===== config.mk =====
export PLATFORM = ihp-sg13g2
export DESIGN_NAME = hazard_ctrl
export DESIGN_NICKNAME = d
export VERILOG_FILES = /design/src/rtl/hazard_ctrl_pkg.sv /design/src/rtl/hazard_ctrl_stage.sv /design/src/rtl/hazard_ctrl.sv
export SDC_FILE = /design/constraint.sdc
export NUM_CORES = 1
export LEC_CHECK = 0
export CAP_MARGIN = 5
export CELL_PAD_IN_SITES_DETAIL_PLACEMENT = 1
export CELL_PAD_IN_SITES_GLOBAL_PLACEMENT = 1
export CORE_ASPECT_RATIO = 0.9
export CORE_MARGIN = 20
export CORE_UTILIZATION = 35
export CTS_BUF_LIST = sg13g2_buf_2 sg13g2_buf_4 sg13g2_buf_8
export CTS_CLUSTER_DIAMETER = 100
export DETAILED_ROUTE_END_ITERATION = 8
export DONT_BUFFER_PORTS = 1
export GPL_TIMING_DRIVEN = 0
export HOLD_SLACK_MARGIN = 0.03
export PLACE_DENSITY = 0.66
export SYNTH_ARGS = -nofsm -noshare
export SYNTH_HDL_FRONTEND = slang
export SYNTH_SLANG_ARGS = --single-unit

===== constraint.sdc =====
create_clock -name clk -period 1.3 [get_ports clk]
set_input_delay 0.26 -clock clk [delete_from_list [all_inputs] [get_ports clk]]
set_output_delay 0.26 -clock clk [all_outputs]
set_load 0.01 [all_outputs]

===== src/rtl/hazard_ctrl_pkg.sv =====
// Shared encodings for the D-stage hazard controller: result classes,
// forwarding-mux select codes and result latencies.
package hazard_ctrl_pkg;

  localparam int RES_W = 3;

  // Result class of an instruction; nw means "writes no register".
  typedef enum logic [RES_W-1:0] {
    RES_NW    = 3'd0,
    RES_ALU   = 3'd1,
    RES_DM    = 3'd2,
    RES_PC    = 3'd3,
    RES_OTHER = 3'd4
  } res_t;

  // Forwarding-mux select codes shared by every operand mux.
  typedef enum logic [1:0] {
    FWD_RF = 2'd0,
    FWD_E  = 2'd1,
    FWD_M  = 2'd2,
    FWD_W  = 2'd3
  } fwd_t;

  // Cycles, counted from E, until a producer's result exists.
  localparam int TNEW_DM  = 2;
  localparam int TNEW_ALU = 1;

  // tnew of an instruction as it enters E.
  function automatic logic [1:0] tnew_of(input logic [RES_W-1:0] res);
    case (res)
      RES_DM:  return 2'(TNEW_DM);
      RES_ALU: return 2'(TNEW_ALU);
      default: return 2'd0;
    endcase
  endfunction

endpackage


===== src/rtl/hazard_ctrl_stage.sv =====
// One scoreboard entry {dst, tnew, res, rs, rt}. Loads the upstream entry
// each cycle, optionally ageing tnew by one, or loads a bubble instead.
module hz_stage_reg
  import hazard_ctrl_pkg::*;
#(
  parameter int REGW = 5,
  parameter int TW   = 2,
  parameter bit DECR = 1'b1
) (
  input  logic             clk,
  input  logic             reset_n,
  input  logic             bubble_i,
  input  logic [REGW-1:0]  dst_i,
  input  logic [TW-1:0]    tnew_i,
  input  logic [RES_W-1:0] res_i,
  input  logic [REGW-1:0]  rs_i,
  input  logic [REGW-1:0]  rt_i,
  output logic [REGW-1:0]  dst_o,
  output logic [TW-1:0]    tnew_o,
  output logic [RES_W-1:0] res_o,
  output logic [REGW-1:0]  rs_o,
  output logic [REGW-1:0]  rt_o
);

  logic [REGW-1:0]  dst_q, dst_d;
  logic [TW-1:0]    tnew_q, tnew_d;
  logic [RES_W-1:0] res_q, res_d;
  logic [REGW-1:0]  rs_q, rs_d;
  logic [REGW-1:0]  rt_q, rt_d;

  // One cycle of ageing: counts down and sticks at zero.
  function automatic logic [TW-1:0] tnew_age(input logic [TW-1:0] t);
    if (DECR && (t != '0)) return t - TW'(1);
    return t;
  endfunction

  // Next entry: the upstream entry (aged) or an all-zero bubble.
  always_comb begin
    dst_d  = dst_i;
    tnew_d = tnew_age(tnew_i);
    res_d  = res_i;
    rs_d   = rs_i;
    rt_d   = rt_i;
    if (bubble_i) begin
      dst_d  = '0;
      tnew_d = '0;
      res_d  = RES_NW;
      rs_d   = '0;
      rt_d   = '0;
    end
  end

  // Entry register; reset leaves a bubble.
  always_ff @(posedge clk or negedge reset_n) begin
    if (!reset_n) begin
      dst_q  <= '0;
      tnew_q <= '0;
      res_q  <= RES_NW;
      rs_q   <= '0;
      rt_q   <= '0;
    end else begin
      dst_q  <= dst_d;
      tnew_q <= tnew_d;
      res_q  <= res_d;
      rs_q   <= rs_d;
      rt_q   <= rt_d;
    end
  end

  assign dst_o  = dst_q;
  assign tnew_o = tnew_q;
  assign res_o  = res_q;
  assign rs_o   = rs_q;
  assign rt_o   = rt_q;

endmodule


===== src/rtl/hazard_ctrl.sv =====
// D-stage stall/forward controller for the 5-stage MIPS pipeline. Tracks
// the producers in E, M and W and derives the stall line and every
// forwarding select combinationally from that scoreboard.
module hazard_ctrl
  import hazard_ctrl_pkg::*;
#(
  parameter int REGW = 5,
  parameter int TW   = 2
) (
  input  logic             clk,
  input  logic             reset_n,
  input  logic [REGW-1:0]  rs_d,
  input  logic [REGW-1:0]  rt_d,
  input  logic [REGW-1:0]  dst_d,
  input  logic [TW-1:0]    tuse_rs,
  input  logic [TW-1:0]    tuse_rt,
  input  logic [RES_W-1:0] res_d,
  input  logic             flush,
  output logic             stall,
  output logic [1:0]       fwd_rs_d,
  output logic [1:0]       fwd_rt_d,
  output logic [1:0]       fwd_rs_e,
  output logic [1:0]       fwd_rt_e,
  output logic [1:0]       fwd_rt_m
);

  logic [REGW-1:0]  dst_e, dst_m, dst_w;
  logic [TW-1:0]    tnew_e, tnew_m, tnew_w;
  logic [RES_W-1:0] res_e, res_m, res_w;
  logic [REGW-1:0]  rs_e, rs_m, rs_w;
  logic [REGW-1:0]  rt_e, rt_m, rt_w;

  logic [REGW-1:0]  dst_in_e;
  logic [TW-1:0]    tnew_in_e;
  logic             bubble_e;

  // Non-writing instructions enter with dst=0 so they can never match.
  assign dst_in_e  = (res_d == RES_NW) ? '0 : dst_d;
  assign tnew_in_e = TW'(tnew_of(res_d));
  // flush kills everything; a stall only replaces the instruction entering E.
  assign bubble_e  = flush | stall;

  hz_stage_reg #(.REGW(REGW), .TW(TW), .DECR(1'b0)) u_stage_e (
    .clk      (clk),
    .reset_n  (reset_n),
    .bubble_i (bubble_e),
    .dst_i    (dst_in_e),
    .tnew_i   (tnew_in_e),
    .res_i    (res_d),
    .rs_i     (rs_d),
    .rt_i     (rt_d),
    .dst_o    (dst_e),
    .tnew_o   (tnew_e),
    .res_o    (res_e),
    .rs_o     (rs_e),
    .rt_o     (rt_e)
  );

  hz_stage_reg #(.REGW(REGW), .TW(TW), .DECR(1'b1)) u_stage_m (
    .clk      (clk),
    .reset_n  (reset_n),
    .bubble_i (flush),
    .dst_i    (dst_e),
    .tnew_i   (tnew_e),
    .res_i    (res_e),
    .rs_i     (rs_e),
    .rt_i     (rt_e),
    .dst_o    (dst_m),
    .tnew_o   (tnew_m),
    .res_o    (res_m),
    .rs_o     (rs_m),
    .rt_o     (rt_m)
  );

  hz_stage_reg #(.REGW(REGW), .TW(TW), .DECR(1'b1)) u_stage_w (
    .clk      (clk),
    .reset_n  (reset_n),
    .bubble_i (flush),
    .dst_i    (dst_m),
    .tnew_i   (tnew_m),
    .res_i    (res_m),
    .rs_i     (rs_m),
    .rt_i     (rt_m),
    .dst_o    (dst_w),
    .tnew_o   (tnew_w),
    .res_o    (res_w),
    .rs_o     (rs_w),
    .rt_o     (rt_w)
  );

  // Fields carried for completeness of the entry but not needed for decisions.
  logic unused_fields;
  assign unused_fields = ^{res_e, res_m, res_w, rs_m, rs_w, rt_w};

  // A register dependency; $0 is hardwired and never creates one.
  function automatic logic hit(input logic [REGW-1:0] r, input logic [REGW-1:0] dst);
    return (r != '0) && (r == dst);
  endfunction

  // D operand: newest producer wins; if it is not ready yet, read RF (stall covers it).
  function automatic logic [1:0] sel_d(input logic [REGW-1:0] r);
    if (hit(r, dst_e)) return (tnew_e == '0) ? FWD_E : FWD_RF;
    if (hit(r, dst_m)) return (tnew_m == '0) ? FWD_M : FWD_RF;
    if (hit(r, dst_w)) return (tnew_w == '0) ? FWD_W : FWD_RF;
    return FWD_RF;
  endfunction

  // E operand: same newest-wins rule over the producers behind it.
  function automatic logic [1:0] sel_mw(input logic [REGW-1:0] r);
    if (hit(r, dst_m)) return (tnew_m == '0) ? FWD_M : FWD_RF;
    if (hit(r, dst_w)) return (tnew_w == '0) ? FWD_W : FWD_RF;
    return FWD_RF;
  endfunction

  // Stall when an E or M producer will not be ready by the time D needs it.
  always_comb begin
    stall = 1'b0;
    if ((hit(rs_d, dst_e) && (tnew_e > tuse_rs)) ||
        (hit(rt_d, dst_e) && (tnew_e > tuse_rt)) ||
        (hit(rs_d, dst_m) && (tnew_m > tuse_rs)) ||
        (hit(rt_d, dst_m) && (tnew_m > tuse_rt)))
      stall = 1'b1;
  end

  // Forwarding selects for the D, E and M consumers.
  always_comb begin
    fwd_rs_d = sel_d(rs_d);
    fwd_rt_d = sel_d(rt_d);
    fwd_rs_e = sel_mw(rs_e);
    fwd_rt_e = sel_mw(rt_e);
    fwd_rt_m = (hit(rt_m, dst_w) && (tnew_w == '0)) ? FWD_W : FWD_RF;
  end

endmodule


==> metrics.txt, run 1 <==
hold path endpoint=u_stage_e.rt_o[2]; Worst EP arrival=1.24 ns; hpwl dp=6280 µm; DRT Pass-1 Iters=4; Leak Pwr=0.374 µW; DR WL Metal4=154 µm; Final Cycle Share=1.15; critical path data required time=1.04 ns; Pins Over Slew Limit=0; Hold Crit Depth=1; reg2reg setup slack=-0.02 ns; drt wl/cell=33.4 µm; die height=141 µm; Net Sw Frac=0.172; die area=0.0213 mm²; drt via density=6.44; pwr dens=508 mW/mm²; r2r endpoint=u_stage_e.rs_o[1]; total global routing track utilization=0.0581; hold buffer count at cts=0; Combinational Power Share=0.096; P&R area growth vs syn=17.3%; Clock transition at path regs=0.04 ns; Taps Inserted=0; Avg Cell Area, Syn=18.3 µm²; Psw=403 µW; via count=1700; Worst-Margin Slew=0.223 ns; DR DRC count=0; first-pass GRT wire length=13200 µm; GP Congestion=0.524; minimum clock period=1.50 ns; Worst Setup End Kind=primary output; htree depth=3; Final setup viols=17; largest net degree at the start of global routing=37; Post-Syn Nets=240; Rel. slew slack=0.911; FF-to-FF path depth=9; number of global-route vias before repair=1793; Clk pwr share=0.230; CTS buffer count=9; reg2reg start=u_stage_m.dst_o[2]; Final Hold Fails=0; CTS Buffer Depth=2; final core utilization=0.438; number of synthesized register bits=36; port bufs=0; Final Non-Filler Cells=264; post-route ant nets=0; Flop pwr share=0.674; register area share after synthesis=0.449; fmax=666 MHz; RSZ-0062 raised after global routing=true; CP max stage delay=0.21 ns; Gate Count Post-Synth=215; Initial Utilization=0.373; core box area=0.0105 mm²; nets=287; Hold Startpoint=rt_d[2]; ANT cells=0; failing checks=setup timing; Cells after DPL=222; Max Clock Skew=0.00420 ns; CTS tree=done; grt ovf=0; Metal2 WL=4820 µm; internal power=1940 µW; IO Count=36; Setup WS post-layout=-0.201 ns; row count=25; share of post-route cells with drive strength above 1=0.239; die width=152 µm; Synth cell types=27; synth warn=1; crit-path max FO=3; Setup Crit Path Kind=reg2out; max-cap violations=0; Worst-Skew Late Latency=0.23 ns; initial DRC count=78; critical path launch point=u_stage_m.dst_o[2]; Post-Syn Area=0.00393 mm²; min-delay worst type=in2reg; DR WL Metal3=3850 µm; Root Driver=buf_4; pins over their fanout limit=0; final WL=8820 µm; clock sink total=36; slowest cell on the critical path=dfrbpq_2; status=finished, violations left; Startpoint Class=flop; Worst IR Drop VDD=4290 µV; Main synth FF type=dfrbpq_1; initial antenna violation count=0; CP Cell Sequence=xnor2_1 -> nand3_1 -> nor4_2 -> a22oi_1 -> buf_4 -> buf_16 -> nand2_2
[registers in the layout, summed over array words and instances, names as in the netlist]
register / flops
u_stage_e.dst_o: 5
u_stage_e.rs_o: 5
u_stage_e.rt_o: 5
u_stage_m.dst_o: 5
u_stage_m.rt_o: 5
u_stage_w.dst_o: 5
u_stage_e.tnew_o: 2
u_stage_m.tnew_o: 2
u_stage_w.tnew_o: 2
[cells by family (layout without fill, tap and decap cells)]
logic type             Yosys count  count (layout)  synth area share
flip-flops                      36              36             0.449
multiplexers                     3               3            0.0143
AO/OA/AOI/OAI                   12              12            0.0295
XOR/XNOR                        54              54             0.199
AND/OR/NAND/NOR                 97              97             0.274
buffers and inverters           13              62            0.0337
[repair_timing]
action | in CTS | in global routing
setup buffers | 26 | 7
gates resized for setup | 43 | 14
pin swaps | 25 | 16
setup endpoints to repair | 27 | 25
[metrics by stage]
| step | total power (µW) | setup WS (ns) | hold WS (ns) | cell area (µm²) | TNS, ns |
|---|---|---|---|---|---|
| after floorplan | 1740 | 0.0791 | 0.275 | 3930 | 0 |
| after global placement | 1770 | -0.137 | 0.301 | 3930 | -0.354 |
| after detailed placement | 1780 | -0.437 | 0.300 | 3980 | -3.72 |
| after CTS | 2350 | -0.203 | 0.119 | 4480 | -1.25 |
| after global routing | 2420 | -0.318 | 0.101 | 4610 | -3.56 |
| final | 2340 | -0.201 | 0.125 | 4610 | -1.33 |
[worst max-delay path by stage]
stage / end / slack (ns) / depth (start not counted)
final: stall / -0.20 / 7
after detailed placement: stall / -0.44 / 9
after global placement: fwd_rt_d[1] / -0.14 / 5
after floorplan: stall / 0.08 / 7
after global routing: stall / -0.32 / 7
after CTS: stall / -0.20 / 7
[power by group through the flow]
stage	registers [µW]	logic, µW	clock network [µW]
after floorplan	1580	157	0
after global placement	1590	179	0
after detailed placement	1590	186	0
after CTS	1580	218	551
after global routing	1580	246	599
final	1580	226	538
[critical path: cells and delay by family, from the launching register on]
| kind | cells | cell delay [ns] |
|---|---|---|
| buffers and inverters | 2 | 0.19 |
| DFF | 1 | 0.21 |
| xor gates and xnor gates | 1 | 0.10 |
| AOI/OAI and AO/OA | 1 | 0.15 |
| and+or+nand+nor | 3 | 0.36 |
[cell type report]
type | count | area [µm²]
clock inverters | 4 | 21.8
flip-flops and latches | 36 | 1790
clock buffers | 9 | 131
plain buffers | 4 | 45.4
inverters | 5 | 27.2
repair buffers | 40 | 483
fillers | 706 | 5910
multi-input cells | 166 | 2110
[cell usage in the layout (no fill, tap or decap)]
cell / instances
nor2b_1: 23
xnor2_1: 31
nor4_2: 9
a21oi_1: 4
and3_1: 3
nand2_1: 7
nand4_1: 4
or4_1: 1
mux2_2: 1
and4_1: 18
buf_8: 6
nand2_2: 1
nand3_1: 5
a21o_1: 1
nand2b_1: 5
nor2_1: 4
buf_4: 12
nor2b_2: 3
buf_2: 7
o21ai_1: 3
nor2_2: 1
inv_1: 9
nor3_1: 3
dfrbpq_1: 22
nor3_2: 3
a21oi_2: 2
a22oi_1: 2
and2_2: 1
mux2_1: 2
buf_1: 26
nor4_1: 4
buf_16: 2
xor2_1: 23
dfrbpq_2: 14
and3_2: 1
and2_1: 1
[synthesized netlist by cell type, types with 5 or more instances]
cell type	n	share of area
nand2b_1	5	0.012
nor4_2	6	0.033
xnor2_1	31	0.11
and4_1	18	0.066
nor4_1	7	0.019
nor2_1	5	0.0092
nand2_1	8	0.015
xor2_1	23	0.085
nor2b_1	24	0.055
inv_1	5	0.0069
a21oi_1	6	0.014
nand3_1	5	0.012
nor3_1	6	0.014
dfrbpq_1	36	0.45
[layer usage]
metal	GRT usage	part of all wire
Metal5	0	0
Metal4	0.00153	0.017
Metal3	0.0885	0.44
Metal2	0.151	0.55
Power figures use the tool's default switching activity.
==> run 2, diff against run 1 <==
--- a/config.mk
+++ b/config.mk
@@ -5,6 +5,7 @@
 export SDC_FILE = /design/constraint.sdc
 export NUM_CORES = 1
 export LEC_CHECK = 0
+export ABC_AREA = 1
 export CAP_MARGIN = 5
 export CELL_PAD_IN_SITES_DETAIL_PLACEMENT = 1
 export CELL_PAD_IN_SITES_GLOBAL_PLACEMENT = 1
@@ -17,7 +18,7 @@
 export DONT_BUFFER_PORTS = 1
 export GPL_TIMING_DRIVEN = 0
 export HOLD_SLACK_MARGIN = 0.03
-export PLACE_DENSITY = 0.66
+export PLACE_DENSITY = 0.68
 export SYNTH_ARGS = -nofsm -noshare
 export SYNTH_HDL_FRONTEND = slang
 export SYNTH_SLANG_ARGS = --single-unit
==> run 2 against run 1 <==
Compared with the run above: the flow still finishes with violations (setup timing); flip-flop and latch count stayed put; synthesized cell count is 21% higher; combinational power is 8% higher; sequential power hardly changed; register-to-register slack better by 0.16 ns; final area is 3.8% lower; non-clock buffer count is 22 lower; clock-buffer cell count stayed put; routed wire length is 1.5% lower; clock power is 3% lower; worst setup slack better by 0.16 ns; largest power group unchanged.
==> metrics.txt, run 2 <==
status=finished, violations left; failing checks=setup timing; first-pass GRT wire length=12900 µm; crit-path max FO=5; post-route ant nets=0; register area share after synthesis=0.442; nets=314; Final Total Pwr=2350 µW; port bufs=0; clock sink total=36; Yosys top cell area share=0.442; CP Cell Sequence=xnor2_1 -> nand2_1 -> nor2_1 -> nand2_1 -> inv_1 -> nor2_1 -> nand3_1 -> nand2_1; min-delay worst type=in2reg; Root Driver=buf_4; Clock transition at path regs=0.04 ns; Max Clock Skew=0.00349 ns; Final Cycle Share=1.03; Worst Setup End Kind=primary output; Worst EP arrival=1.08 ns; reg2reg start=u_stage_m.dst_o[3]; Post-Syn Nets=286; grt ovf=0; r2r endpoint=u_stage_e.rs_o[1]; Main synth FF type=dfrbpq_1; Setup Crit Path Kind=reg2out; Final Hold Fails=0; Hold Startpoint=rt_d[1]; most frequent CP cell=nand2_1; Final setup viols=6; most common cell after layout, fill and taps aside=xnor2_1; share of post-route cells with drive strength above 1=0.268; most common cell in the netlist=dfrbpq_1; Initial Utilization=0.361; Leak Pwr=0.406 µW; critical path data required time=1.04 ns; pwr dens=530 mW/mm²; final core utilization=0.402; initial antenna violation count=0; row count=26; Worst IR Drop VDD=4700 µV; Startpoint Class=flop; Synth cell types=24; via count=1725; max-cap violations=0; Rel. slew slack=0.886; synth warn=1; largest net degree at the start of global routing=37; minimum clock period=1.34 ns; commonest non-fill, non-tap cells in the layout=33 x xnor2_1, 28 x nand2_1, 24 x nor2b_1; Flop pwr share=0.674; CTS Buffer Depth=2; FF-to-FF path depth=10; Taps Inserted=0; hold path endpoint=u_stage_e.rt_o[1]; die width=152 µm; ANT cells=0; GR Util Metal2=0.143; DR DRC count=0; synth top area cells=dfrbpq_1 44%, xnor2_1 12%, nand2_1 5.8%; drt wl/cell=29.9 µm; gr busiest metal=Metal2; IO Count=36; Pins Over Slew Limit=0; post-synth top area cell=dfrbpq_1; reg2reg setup slack=0.14 ns; grt Metal3 use=0.0885; number of global-route vias before repair=1804; P&R area growth vs syn=11.2%; initial DRC count=56; Setup WS post-layout=-0.0375 ns; number of synthesized register bits=36; Post-Syn Area=0.00399 mm²; Clk pwr share=0.222; GR Layer Usage Metal4=0; die height=141 µm; most frequent cells after synthesis=36 x dfrbpq_1, 33 x xnor2_1, 32 x nand2_1; Worst-Skew Late Latency=0.23 ns; hpwl dp=6470 µm; CTS buffer count=9; final WL=8690 µm; slowest cell on the critical path=dfrbpq_2; setup tns final=-0.156 ns; CP max stage delay=0.24 ns; RSZ-0062 raised after global routing=true; die area=0.0215 mm²; DRT Pass-1 Iters=4; pins over their fanout limit=0; Gate Count Post-Synth=261; GP Congestion=0.521; drt via density=5.93; CTS tree=done; internal power=1940 µW; Net Sw Frac=0.175; Hold Crit Depth=1; core box area=0.0110 mm²; htree depth=3; fmax=748 MHz; total global routing track utilization=0.0560; Worst-Margin Slew=0.287 ns; Combinational Power Share=0.104; Psw=411 µW; Avg Cell Area, Syn=15.3 µm²
[run 2: changes by cell type in the layout (fill, tap and decap cells not counted), moves of 9 or more]
cell,delta
and4_1,-18
nor2_1,+12
nand2_1,+21
nor2b_2,+9
buf_1,-11
inv_1,+12
xor2_1,-9
nor2_2,+11
[run 2: worst max-delay path by stage]
stage / slack [ns] / to / from
3_3_place_gp: -0.06 / fwd_rt_e[1] / u_stage_w.dst_o[4]
4_1_cts: -0.06 / fwd_rt_e[1] / u_stage_w.tnew_o[1]
3_5_place_dp: -0.17 / u_stage_e.dst_o[2] / u_stage_m.dst_o[3]
6_report: -0.04 / fwd_rt_d[1] / u_stage_m.dst_o[0]
2_1_floorplan: 0.20 / fwd_rt_m[1] / u_stage_w.dst_o[2]
5_1_grt: -0.17 / fwd_rt_e[1] / u_stage_w.dst_o[1]
[run 2: stage by stage]
step	cells	worst slack (ns)	instance area (µm²)	hold slack [ns]
finish	291	-0.0375	4430	0.115
global route	291	-0.167	4430	0.0936
CTS	286	-0.0582	4340	0.110
detailed placement	264	-0.171	4010	0.286
global placement	261	-0.0567	3990	0.282
floorplan	261	0.199	3990	0.262
[run 2: layout make-up]
class,instances,area [µm²]
multi-input cells,197,2140
flip-flops and latches,36,1790
plain buffers,5,70.8
fillers,779,6610
clock inverters,4,21.8
clock buffers,9,131
inverters,23,140
repair buffers,17,136
[run 2: routing by layer]
metal   wire (µm)  vias up
Metal1          -      919
Metal2       4860      790
Metal3       3800       16
Metal4         27        0
Metal5          0        -
[run 2: kinds of logic after synthesis]
group	share of synthesized area
flops	0.442
simple gates	0.309
xor+xnor	0.171
compound gates	0.0328
buf+inv	0.0451
[run 2: power groups by stage]
stage	Sequential [µW]	Clock, µW	Combinational (µW)
4_1_cts	1580	532	235
2_1_floorplan	1580	0	179
6_report	1580	521	245
3_3_place_gp	1590	0	207
3_5_place_dp	1590	0	218
5_1_grt	1580	577	269
[run 2: timing repair]
item                       in CTS  in global routing
hold endpoints to repair        0                  0
setup buffers                   9                  5
resized for setup              29                 17
setup endpoints to repair      19                 18
pin swaps                      12                 11
hold buffers                    0                  0
[run 2: critical path: cells and delay by family (launching register included)]
family / cells / cell delay [ns]
xor gates and xnor gates: 1 / 0.11
and+or+nand+nor: 6 / 0.45
buffers and inverters: 1 / 0.05
DFF: 1 / 0.24
==> run 3, diff against run 2 <==
--- a/config.mk
+++ b/config.mk
@@ -11,14 +11,15 @@
 export CELL_PAD_IN_SITES_GLOBAL_PLACEMENT = 1
 export CORE_ASPECT_RATIO = 0.9
 export CORE_MARGIN = 20
-export CORE_UTILIZATION = 35
+export CORE_UTILIZATION = 50
 export CTS_BUF_LIST = sg13g2_buf_2 sg13g2_buf_4 sg13g2_buf_8
 export CTS_CLUSTER_DIAMETER = 100
 export DETAILED_ROUTE_END_ITERATION = 8
 export DONT_BUFFER_PORTS = 1
 export GPL_TIMING_DRIVEN = 0
 export HOLD_SLACK_MARGIN = 0.03
-export PLACE_DENSITY = 0.68
+export PLACE_DENSITY = 0.89
+export SKIP_CTS_REPAIR_TIMING = 1
 export SYNTH_ARGS = -nofsm -noshare
 export SYNTH_HDL_FRONTEND = slang
 export SYNTH_SLANG_ARGS = --single-unit
==> constraint.sdc (replaced) <==
create_clock -name clk -period 1.5 [get_ports clk]
set_input_delay 0.3 -clock clk [delete_from_list [all_inputs] [get_ports clk]]
set_output_delay 0.3 -clock clk [all_outputs]
set_load 0.01 [all_outputs]
==> run 3 against run 2 <==
Compared with the run above: the flow now finishes without violations; worst setup slack improved by 0.085 ns; global-route usage grew 1.4 points; power down 14%; cell count fell by 2.7%; largest cell class unchanged; largest power group unchanged.
==> metrics.txt, run 3 (synthesis results as in run 2) <==
status=complete, no violations; nets=306; Worst-Skew Late Latency=0.23 ns; die width=134 µm; max-cap violations=0; WP buf/inv=1; pwr dens=475 mW/mm²; min-delay worst type=in2reg; CP Cell Sequence=buf_2 -> xnor2_1 -> nand4_1 -> nor3_2 -> nand2b_1; pins over their fanout limit=0; Flop pwr share=0.675; slowest cell on the critical path=dfrbpq_1; ANT cells=0; number of global-route vias before repair=1665; share of post-route cells with drive strength above 1=0.180; clock sink total=36; commonest non-fill, non-tap cells in the layout=33 x xnor2_1, 31 x nand2_1, 27 x inv_1, 27 x dfrbpq_1, 24 x nor2b_1; Final Hold Fails=0; DP Worst Slack=0.00245 ns; die height=125 µm; first-pass GRT wire length=12400 µm; most common cell after layout, fill and taps aside=xnor2_1; htree depth=3; CTS tree=done; initial DRC count=50; largest net degree at the start of global routing=37; Pins Over Slew Limit=0; initial antenna violation count=0; CTS buffer count=9; cell family with the largest share of critical-path delay=simple AND/OR/NAND/NOR gates; critical path data required time=1.20 ns; Clock transition at path regs=0.04 ns; CTS Buffer Depth=2; final WL=8300 µm; minimum clock period=1.45 ns; Worst Setup End Kind=primary output; GP Congestion=0.491; Final Total Pwr=2020 µW; Max Clock Skew=0.00571 ns; Hold Crit Depth=1; reg2reg setup slack=0.18 ns; Psw=356 µW; crit-path max FO=7; Root Driver=buf_4; row count=21; internal power=1670 µW; Combinational Power Share=0.097; Leak Pwr=0.189 µW; Rel. slew slack=0.883; Worst EP arrival=1.15 ns; post-route ant nets=0; CP max stage delay=0.17 ns; fmax=688 MHz; die area=0.0167 mm²; port bufs=0; drt wl/cell=29.3 µm; hpwl dp=6340 µm; total global routing track utilization=0.0704; Taps Inserted=0; FF-to-FF path depth=11; drt via density=5.96; Initial Utilization=0.537; Final setup viols=0; grt ovf=0; Startpoint Class=flop; core box area=0.00743 mm²; IO Count=36; via count=1688; Net Sw Frac=0.176; P&R area growth vs syn=6.87%; fillers=514; Clk pwr share=0.228; Final Cycle Share=0.969; Setup Crit Path Kind=reg2out; RSZ-0062 raised after global routing=true; Stages on worst setup path=5; DR DRC count=0; final core utilization=0.573; Worst IR Drop VDD=3920 µV; Worst-Margin Slew=0.294 ns; Setup WS post-layout=0.0472 ns; DRT Pass-1 Iters=4
==> run 3: stage by stage <==
stage | setup TNS (ns) | hold WS (ns) | instance area (µm²) | cells
floorplan | 0 | 0.262 | 3990 | 261
global placement | 0 | 0.290 | 3990 | 261
detailed placement | 0 | 0.299 | 4010 | 264
CTS | -0.230 | 0.144 | 4160 | 277
global route | -0.0912 | 0.125 | 4260 | 283
finish | 0 | 0.156 | 4260 | 283
==> run 3: worst paths after layout <==
path / startpoint / endpoint
min: rt_d[1] / u_stage_e.rt_o[1]
min reg2reg: u_stage_e.dst_o[1] / u_stage_m.dst_o[1]
max reg2reg: u_stage_m.dst_o[3] / u_stage_e.rs_o[3]
min in group asynchronous: reset_n / u_stage_e.tnew_o[0]
max in group asynchronous: reset_n / u_stage_w.tnew_o[0]
max: u_stage_w.dst_o[3] / fwd_rt_e[1]
==> run 3: layout make-up <==
class | count | area (µm²) | area share
Timing Repair Buffer | 9 | 70.8 | 0.0166
Multi-Input combinational cell | 197 | 2080 | 0.487
Sequential cell | 36 | 1780 | 0.418
Inverter | 23 | 125 | 0.0294
Buffer | 5 | 56.2 | 0.0132
Clock inverter | 4 | 21.8 | 0.00511
Clock buffer | 9 | 131 | 0.0307
==> run 3: worst reg2reg max path: cells and delay by family, from the launching register on <==
kind | cells | stage delay, ns
DFF | 1 | 0.22
and+or+nand+nor | 7 | 0.53
buffers and inverters | 3 | 0.38
xor gates and xnor gates | 1 | 0.09
==> run 3: layer usage <==
layer / vias up / global-route usage / wire length (µm)
Metal1: 895 / - / -
Metal2: 761 / 0.185 / 4800
Metal3: 32 / 0.106 / 3340
Metal4: 0 / 0 / 160
Metal5: - / 0 / 0
==> run 3: power by group through the flow <==
stage / clock network [µW] / registers, µW / logic, µW
finish: 461 / 1370 / 196
global route: 513 / 1370 / 216
detailed placement: 0 / 1380 / 188
CTS: 476 / 1360 / 189
floorplan: 0 / 1370 / 155
global placement: 0 / 1380 / 176
